<file path="src/rtl/fifo_rd_pkg.sv">
// Shared types and constants for the FIFO stream reader and its skid buffer.
package fifo_rd_pkg;

  typedef enum logic [1:0] {
    IDLE  = 2'd0,
    RUN   = 2'd1,
    FLUSH = 2'd2
  } rd_state_e;

  localparam int unsigned SKID_DEPTH = 3;
  localparam int unsigned PTR_W      = 2;
  localparam int unsigned OCC_W      = 2;
  localparam int unsigned CREDIT_W   = 3;

  function automatic logic [PTR_W-1:0] ptr_inc(input logic [PTR_W-1:0] p);
    return (p == PTR_W'(SKID_DEPTH - 1)) ? '0 : p + 1'b1;
  endfunction

endpackage

</file>
<file path="src/rtl/fifo_stream_reader_skid.sv">
// 3-entry register skid buffer with push/pop, occupancy and head output.
module skid_buf3
  import fifo_rd_pkg::*;
#(
  parameter int unsigned W = 16
) (
  input  logic             clk_i,
  input  logic             rst_ni,
  input  logic             push_i,
  input  logic [W-1:0]     wdata_i,
  input  logic             pop_i,
  output logic [W-1:0]     head_o,
  output logic [OCC_W-1:0] occ_o
);

  logic [W-1:0]     mem_q [SKID_DEPTH];
  logic [PTR_W-1:0] wr_q;
  logic [PTR_W-1:0] rd_q;
  logic [OCC_W-1:0] occ_q;
  logic             do_push;
  logic             do_pop;

  assign do_pop  = pop_i && (occ_q != '0);
  assign do_push = push_i && ((occ_q != OCC_W'(SKID_DEPTH)) || do_pop);

  always_ff @(posedge clk_i or negedge rst_ni) begin
    if (!rst_ni) begin
      for (int unsigned i = 0; i < SKID_DEPTH; i++) mem_q[i] <= '0;
      wr_q  <= '0;
      rd_q  <= '0;
      occ_q <= '0;
    end else begin
      if (do_push) begin
        mem_q[wr_q] <= wdata_i;
        wr_q        <= ptr_inc(wr_q);
      end
      if (do_pop) rd_q <= ptr_inc(rd_q);
      case ({do_push, do_pop})
        2'b10:   occ_q <= occ_q + 1'b1;
        2'b01:   occ_q <= occ_q - 1'b1;
        default: occ_q <= occ_q;
      endcase
    end
  end

  assign head_o = mem_q[rd_q];
  assign occ_o  = occ_q;

endmodule

</file>
<file path="src/rtl/fifo_stream_reader.sv">
// Drains a registered-output FIFO into a valid/ready stream through a 3-entry skid buffer.
// Optional FIFO_RD_PARITY_EN adds a stored per-word even-parity output m_parity.
module fifo_stream_reader
  import fifo_rd_pkg::*;
#(
  parameter int unsigned FIFO_WIDTH = 16,
  parameter int unsigned CNT_WIDTH  = 16
) (
  input  logic                  clk,
  input  logic                  rst_n,
  input  logic                  enable,
  input  logic [FIFO_WIDTH-1:0] fifo_data_out,
  input  logic                  fifo_empty,
  input  logic                  fifo_underflow,
  output logic                  fifo_rd_en,
  output logic [FIFO_WIDTH-1:0] m_data,
  output logic                  m_valid,
  input  logic                  m_ready,
  output logic                  busy,
  output logic [CNT_WIDTH-1:0]  rd_count,
  output logic                  err_underflow
`ifdef FIFO_RD_PARITY_EN
  ,
  output logic                  m_parity
`endif
);

`ifdef FIFO_RD_PARITY_EN
  localparam int unsigned EW = FIFO_WIDTH + 1;
`else
  localparam int unsigned EW = FIFO_WIDTH;
`endif

  rd_state_e             state_q, state_d;
  logic                  inflight_q, inflight_d;
  logic [CNT_WIDTH-1:0]  rd_count_q, rd_count_d;
  logic                  err_q, err_d;
  logic [OCC_W-1:0]      occ;
  logic [CREDIT_W-1:0]   credit_used;
  logic [EW-1:0]         buf_wdata;
  logic [EW-1:0]         buf_head;
  logic                  push;
  logic                  pop;

  // Words in the buffer plus the one possibly returning this cycle bound new reads.
  assign credit_used = CREDIT_W'(occ) + CREDIT_W'(inflight_q);
  assign fifo_rd_en  = (state_q == RUN) && !fifo_empty && (credit_used < CREDIT_W'(SKID_DEPTH));
  assign push        = inflight_q && !fifo_underflow;
  assign m_valid     = (occ != '0);
  assign pop         = m_valid && m_ready;

`ifdef FIFO_RD_PARITY_EN
  assign buf_wdata = {^fifo_data_out, fifo_data_out};
  assign m_parity  = buf_head[FIFO_WIDTH];
`else
  assign buf_wdata = fifo_data_out;
`endif
  assign m_data = buf_head[FIFO_WIDTH-1:0];

  skid_buf3 #(.W(EW)) u_buf (
    .clk_i  (clk),
    .rst_ni (rst_n),
    .push_i (push),
    .wdata_i(buf_wdata),
    .pop_i  (pop),
    .head_o (buf_head),
    .occ_o  (occ)
  );

  always_ff @(posedge clk or negedge rst_n) begin
    if (!rst_n) begin
      state_q    <= IDLE;
      inflight_q <= 1'b0;
      rd_count_q <= '0;
      err_q      <= 1'b0;
    end else begin
      state_q    <= state_d;
      inflight_q <= inflight_d;
      rd_count_q <= rd_count_d;
      err_q      <= err_d;
    end
  end

  always_comb begin
    state_d    = state_q;
    inflight_d = fifo_rd_en;
    rd_count_d = rd_count_q;
    err_d      = err_q;
    busy       = (state_q != IDLE);

    if (pop) rd_count_d = rd_count_q + 1'b1;
    if (inflight_q && fifo_underflow) err_d = 1'b1;

    case (state_q)
      IDLE:    if (enable) state_d = RUN;
      RUN:     if (!enable) state_d = FLUSH;
      FLUSH: begin
        if (enable) state_d = RUN;
        else if (!inflight_q && (occ == '0)) state_d = IDLE;
      end
      default: state_d = IDLE;
    endcase
  end

  assign rd_count      = rd_count_q;
  assign err_underflow = err_q;

endmodule

</file>
<file path="config.mk">
export PLATFORM = asap7
export DESIGN_NAME = fifo_stream_reader
export DESIGN_NICKNAME = d
export VERILOG_FILES = /design/src/rtl/fifo_rd_pkg.sv /design/src/rtl/fifo_stream_reader_skid.sv /design/src/rtl/fifo_stream_reader.sv
export SDC_FILE = /design/constraint.sdc
export NUM_CORES = 1
export LEC_CHECK = 0
export ABC_AREA = 1
export BUFFER_PORTS_ARGS = -buffer_cell BUFx2_ASAP7_75t_R
export CAP_MARGIN = 25
export CORE_ASPECT_RATIO = 1.25
export CORE_MARGIN = 1
export CORE_UTILIZATION = 58
export CORNER = BC
export CTS_CLUSTER_DIAMETER = 30
export CTS_CLUSTER_SIZE = 25
export DETAILED_ROUTE_END_ITERATION = 16
export PLACE_DENSITY = 0.86
export SYNTH_ARGS = -nofsm -noshare
export SYNTH_HDL_FRONTEND = slang
export SYNTH_SLANG_ARGS = --single-unit
</file>
<file path="constraint.sdc">
# times in ps, capacitances in fF
create_clock -name clk -period 250 [get_ports clk]
set_clock_uncertainty 10 [all_clocks]
set_input_delay 25 -clock clk [delete_from_list [all_inputs] [get_ports clk]]
set_output_delay 25 -clock clk [all_outputs]
set_load 2 [all_outputs]
</file>
# Word level (Yosys, flattened, before mapping)
# Index checks and enable logic that the tools add are counted.
[word_totals] input_bits=22 reg_bits=74 elab_cells=65
[op_classes] n_reduce_logical=19 bitwise=2 n_eq_ne=10 muxes=14 magnitude_cmp=4 add_sub_neg=6
[ops] operator="48-bit bitwise mux" count=1
[ops] operator="16-bit two-way mux" count=3
[ops] operator="16-bit binary-select mux with 2-bit select" count=1
[ops] operator="16-bit demux with 2-bit select" count=1
[ops] operator="16-bit by 1-bit adder with 16-bit output, second input constant" count=1
[ops] operator="2-bit two-way mux" count=6
[ops] operator="1-bit logical AND" count=9
[ops] operator="2-bit equality test, second input constant" count=4
[ops] operator="2-bit by 1-bit adder with 2-bit output, second input constant" count=3
[ops] operator="3-bit greater-or-equal comparator, second input constant" count=2
[ops] operator="2-bit inequality test, second input constant" count=3
[ops] operator="2-bit NOT with 3-bit output" count=2
[ops] operator="2-bit one-hot mux with 3 select lines" count=1
[ops] operator="2-bit nonzero test" count=3
[ops] operator="2-bit by 1-bit equality test with 1-bit output, second input constant" count=2
[ops] operator="2-bit zero test" count=2
[ops] operator="2-bit one-hot mux with 2 select lines" count=1
[ops] operator="2-bit by 1-bit adder with 3-bit output" count=1
[ops] operator="1-bit zero test" count=3
[ops] operator="3-bit by 1-bit less-than comparator with 1-bit output, second input constant" count=1
[ops] operator="3-bit by 2-bit less-than comparator with 1-bit output, second input constant" count=1
[ops] operator="3-bit inequality test, second input constant" count=1
[ops] operator="3-bit AND reduction" count=1
[ops] operator="2-bit by 1-bit subtractor with 2-bit output, second input constant" count=1
[ops] operator="1-bit logical OR" count=1

# Logic depth before layout (Yosys ltp)
[depth] ltp_word=7 depth_mapped=8

# By module
# A second synthesis with hierarchy kept.
[hier_totals] hier_cells=410 area_unflattened_um2=58.524
[by_module_without_submodules] module="skid_buf3" cells_per_inst=282 seq_area_each_um2=20.470 n_inst=1 area_per_inst_um2=41.203
[by_module_without_submodules] module="fifo_stream_reader" cells_per_inst=128 seq_area_each_um2=7.582 n_inst=1 area_per_inst_um2=17.321

# Worst setup path after synthesis
# No wires, ideal clock.
[synth_path] path_type="register to register" from="register u_buf.occ_q[0], in the netlist u_buf.occ_o[0]" to="register rd_count_q[13], in the netlist rd_count[13]" stages_incl_launch_ff=7 required_ps=225.3 arrival_ps=162.1 setup_slack_ps=63.2 setup_ps=14.7 cell_sequence="DFFASRHQNx1 > INVx1 > OAI21x1 > NOR2x2 > NAND2x1 > NOR2x1 > XOR2x2"
[synth_between] elab_chain_len=2
[synth_lines] item="from (decl)" line_no="fifo_stream_reader_skid.sv:19" rtl="logic [OCC_W-1:0] occ_q;"
[synth_lines] item="from (signal assigned)" line_no="fifo_stream_reader_skid.sv:39" rtl="2'b10: occ_q <= occ_q + 1'b1;"
[synth_lines] item="from (signal assigned)" line_no="fifo_stream_reader_skid.sv:40" rtl="2'b01: occ_q <= occ_q - 1'b1;"
[synth_lines] item="from (signal assigned)" line_no="fifo_stream_reader_skid.sv:41" rtl="default: occ_q <= occ_q;"
[synth_lines] item="2-bit nonzero test" line_no="fifo_stream_reader.sv:49" rtl="assign m_valid = (occ != '0);"
[synth_lines] item="1-bit logical AND" line_no="fifo_stream_reader.sv:50" rtl="assign pop = m_valid && m_ready;"
[synth_lines] item="to (signal assigned)" line_no="fifo_stream_reader.sv:79" rtl="rd_count_q <= rd_count_d;"
[synth_lines] item="to (decl)" line_no="fifo_stream_reader.sv:36" rtl="logic [CNT_WIDTH-1:0] rd_count_q, rd_count_d;"
# No other way between the ends.
# A chain may end at the register's enable or synchronous reset.

# Worst setup path after layout
[layout_path] from="register u_buf.rd_q[1]" to="output m_data[13]"
[layout_between] elab_chain_len=4
[layout_lines] item="from (decl)" line_no="fifo_stream_reader_skid.sv:18" rtl="logic [PTR_W-1:0] rd_q;"
[layout_lines] item="from (signal assigned)" line_no="fifo_stream_reader_skid.sv:37" rtl="if (do_pop) rd_q <= ptr_inc(rd_q);"
[layout_lines] item="2-bit NOT with 3-bit output (implied by the code)" line_no="fifo_stream_reader_skid.sv:46" rtl="assign head_o = mem_q[rd_q];"
[layout_lines] item="16-bit binary-select mux with 2-bit select" line_no="fifo_stream_reader_skid.sv:46"
[layout_lines] item="16-bit two-way mux (implied by the code) (2 in a row)" line_no="fifo_stream_reader_skid.sv:46"
[layout_lines] item="to (decl)" line_no="fifo_stream_reader.sv:16" rtl="output logic [FIFO_WIDTH-1:0] m_data,"
# No other way between the ends. The select of a mux whose other input is x is not followed.

==> flow_summary.json <==
{
  "p_clk_share_pct": 14.2,
  "ant_nets": 0,
  "critical_path.endpoint_type": "output pin",
  "fin_crit_sh_pct": 94.0,
  "holdWs_ps": 3.57,
  "critPathKind": "register to output pin",
  "die_area_um2": 142,
  "synth_top_area_share_pct": 49.1,
  "syn_avg_cell_area_um2": 0.148,
  "final_nets": 577,
  "period_needed_ps": 235,
  "switchingPower_uw": 847,
  "area_growth_syn_to_layout_pct": 22.5,
  "wl_m3_um": 524,
  "post_drt_wl_per_cell_um": 1.50,
  "dp_hpwl_um": 693,
  "drc": 0,
  "fin_util_pct": 73.6,
  "run_status": "finished, final reports clean",
  "crit_path_start_kind": "register",
  "fmax_mhz": 4250,
  "ys_seq_area_share_pct": 49.1,
  "clock_latency_ps": 47,
  "maxSlewViolCount": 0,
  "holdCritPathClass": "input port to register",
  "rsz0062_at_grt": "no",
  "rr_startpoint": "u_buf.occ_o[1]",
  "p_int_uw": 1360,
  "grt_pass1_wl_um": 1620,
  "coreArea_um2": 95.1,
  "cts_tree": "built",
  "multi_input_area_um2": 23.1,
  "first_global_vias": 3722,
  "cp-endpoint": "m_data[13]",
  "place.gp.congestion": 0.541,
  "wl_m4_um": 79,
  "fin_cells": 640,
  "power_density_mw_per_mm2": 31500,
  "synth_top_cell_by_area": "DFFASRHQNx1",
  "peakVddDrop_mv": 8.45,
  "grt_overflow": 0,
  "r2r.worst_path.cells": 6,
  "synth_area_leaders": "DFFASRHQNx1 49%, OAI21x1 10%, NAND2x1 9.2%, INVx1 5.9%, AO221x1 4.1%",
  "worstMarginPinSlew_ps": 97.0,
  "clockBufferDepth": 2,
  "cap_violations": 0,
  "setup_viol": 0,
  "n_antenna_cell": 0,
  "routed_via_density": 5.96,
  "num_vias": 3812,
  "critical_path_buf_inv_count": 1,
  "rows": 40,
  "nFillCells": 493,
  "postSynthCellCount": 385,
  "clk_pin_slew_ps": 19,
  "fp.dieH_um": 13.1,
  "ys_types": 29,
  "netSwitchingFraction_pct": 38.4,
  "synth_warnings": 1,
  "globalRouteTotalUtil_pct": 8.77,
  "dp_cells": 583,
  "crit_family": "flip-flops",
  "leakagePower_uw": 0.0339,
  "routed_wl_um": 962,
  "max_stage_delay_ps": 55,
  "grt_start_max_net_pins": 33,
  "timing.critical_path.cells": "NOR2x1 > AO221x1 > BUFx2",
  "crit_arrival_ps": 200,
  "start_util_pct": 60.1,
  "final_area_um2": 69.9,
  "place_area_um2": 65.2,
  "pin_count": 58,
  "wl_m2_um": 322,
  "p_seq_share_pct": 43.0,
  "syn_area_um2": 57.1,
  "ff_latch_area_um2": 28.1,
  "cts.sinks": 74,
  "relSlewSlack_pct": 69.7,
  "worstSetupPathDepth": 3,
  "tns_ps": 0,
  "drtIter0Drc": 86,
  "r2r_setup_slack_ps": 39,
  "die_w_um": 10.9,
  "critPathLaunch": "u_buf.rd_q[1]",
  "port_buffers": 57,
  "path_max_fanout": 16,
  "cts_max_level": 3,
  "cp_data_required_time_ps": 215,
  "finalHoldViolCount": 0,
  "cts_made_buffers": 9,
  "dr.pass1.iters": 4,
  "p_comb_share_pct": 42.8,
  "slowest_stage": "DFFASRHQNx1",
  "ys_ff_latch": 74,
  "drive_gt1_share_pct": 26.4,
  "rr_endpoint": "u_buf.mem_q[32]",
  "clockRootBuffer": "BUFx4"
}
[synthesized netlist by cell type, drive strengths merged]
library cell / count
AND2: 5
AND3: 20
AND4: 4
AO21: 6
AO221: 16
AOI21: 7
AOI211: 1
BUF: 19
DFFASRHQN: 74
INV: 79
NAND2: 62
NAND3: 4
NOR2: 18
NOR3: 3
OA21: 2
OA211: 2
OAI21: 51
OR4: 1
TIEHI: 1
XOR2: 10
[final cells by class]
type	count	share of cell area [%]
tap	80	3.34
multi-input combinational	212	33.0
sequential	74	40.1
clock inverter	5	0.626
inverter	79	4.98
timing repair buffer	105	11.4
tie	74	4.63
clock buffer	11	1.90
[through the flow]
step / worst slack [ps] / power, uW
2_1_floorplan: 63.2 / 1660
3_3_place_gp: 54.0 / 1870
3_5_place_dp: 48.3 / 1900
4_1_cts: 13.9 / 2210
5_1_grt: 6.51 / 2280
6_report: 14.9 / 2200
[sequential cells by signal, indices dropped and copies added (netlist names)]
| register | cells |
|---|---|
| u_buf.rd_q | 2 |
| rd_count | 16 |
| state_q | 2 |
| u_buf.occ_o | 2 |
| u_buf.wr_q | 2 |
| u_buf.mem_q | 48 |
| inflight_q | 1 |
| err_underflow | 1 |
[cell usage in the layout, fill, tap and decap left out, types with 8 or more instances in the layout]
cell / instances
BUFx2: 98
INVx1: 77
DFFASRHQNx1: 74
TIEHIx1: 74
NAND2x1: 60
OAI21x1: 51
AND3x1: 20
AO221x1: 16
NOR2x1: 14
BUFx4: 9
XOR2x2: 8
[worst min-delay path by stage]
stage,from,endpoint,slack (ps),cells after the start
2_1_floorplan,rst_n,err_underflow,-2,0
6_report,fifo_empty,inflight_q,4,4
3_3_place_gp,u_buf.mem_q[44],u_buf.mem_q[44],28,1
3_5_place_dp,u_buf.mem_q[35],u_buf.mem_q[35],28,1
5_1_grt,fifo_underflow,err_underflow,2,4
4_1_cts,enable,state_q[0],0.1,4
[timing repair]
action                                  in CTS  in global routing
endpoints found under the hold margin       86                  1
hold buffers                                40                  1
setup buffers                                0                  0
resized for setup                            0                  0
endpoints found under the setup margin       0                  0
[kinds of logic after synthesis]
group	Yosys count	synth area share [%]
other	1	0.0766
flip-flops	74	49.1
AO/OA/AOI/OAI	85	18.0
AND/OR/NAND/NOR	117	19.6
buffers and inverters	98	10.4
XOR/XNOR	10	2.86
[routing by layer]
layer / share of wire (%) / vias up / global-route usage, %
M1: - / 1479 / -
M2: 33 / 2082 / 17.5
M3: 54 / 208 / 19.8
M4: 8.2 / 43 / 2.19
M5: 3.8 / 0 / 3.31
M6: 0 / 0 / 0
M7: 0 / - / 0
[worst reg2reg max path, stage by stage (launching register included)]
cell and delay, ps:
DFFASRHQNx1 64, NOR2x2 14, NAND2x1 18, AND4x1 29
BUFx6f 28, NAND2x1 26, OAI21x1 8
[power groups by stage]
stage                     Combinational [uW]  Clock, uW  Sequential, uW
after floorplan                          733          0             929
after global routing                     994        327             960
after global placement                   919          0             954
after CTS                                950        314             948
after detailed placement                 935          0             961
final                                    943        313             947
Power figures use the tool's default switching activity.
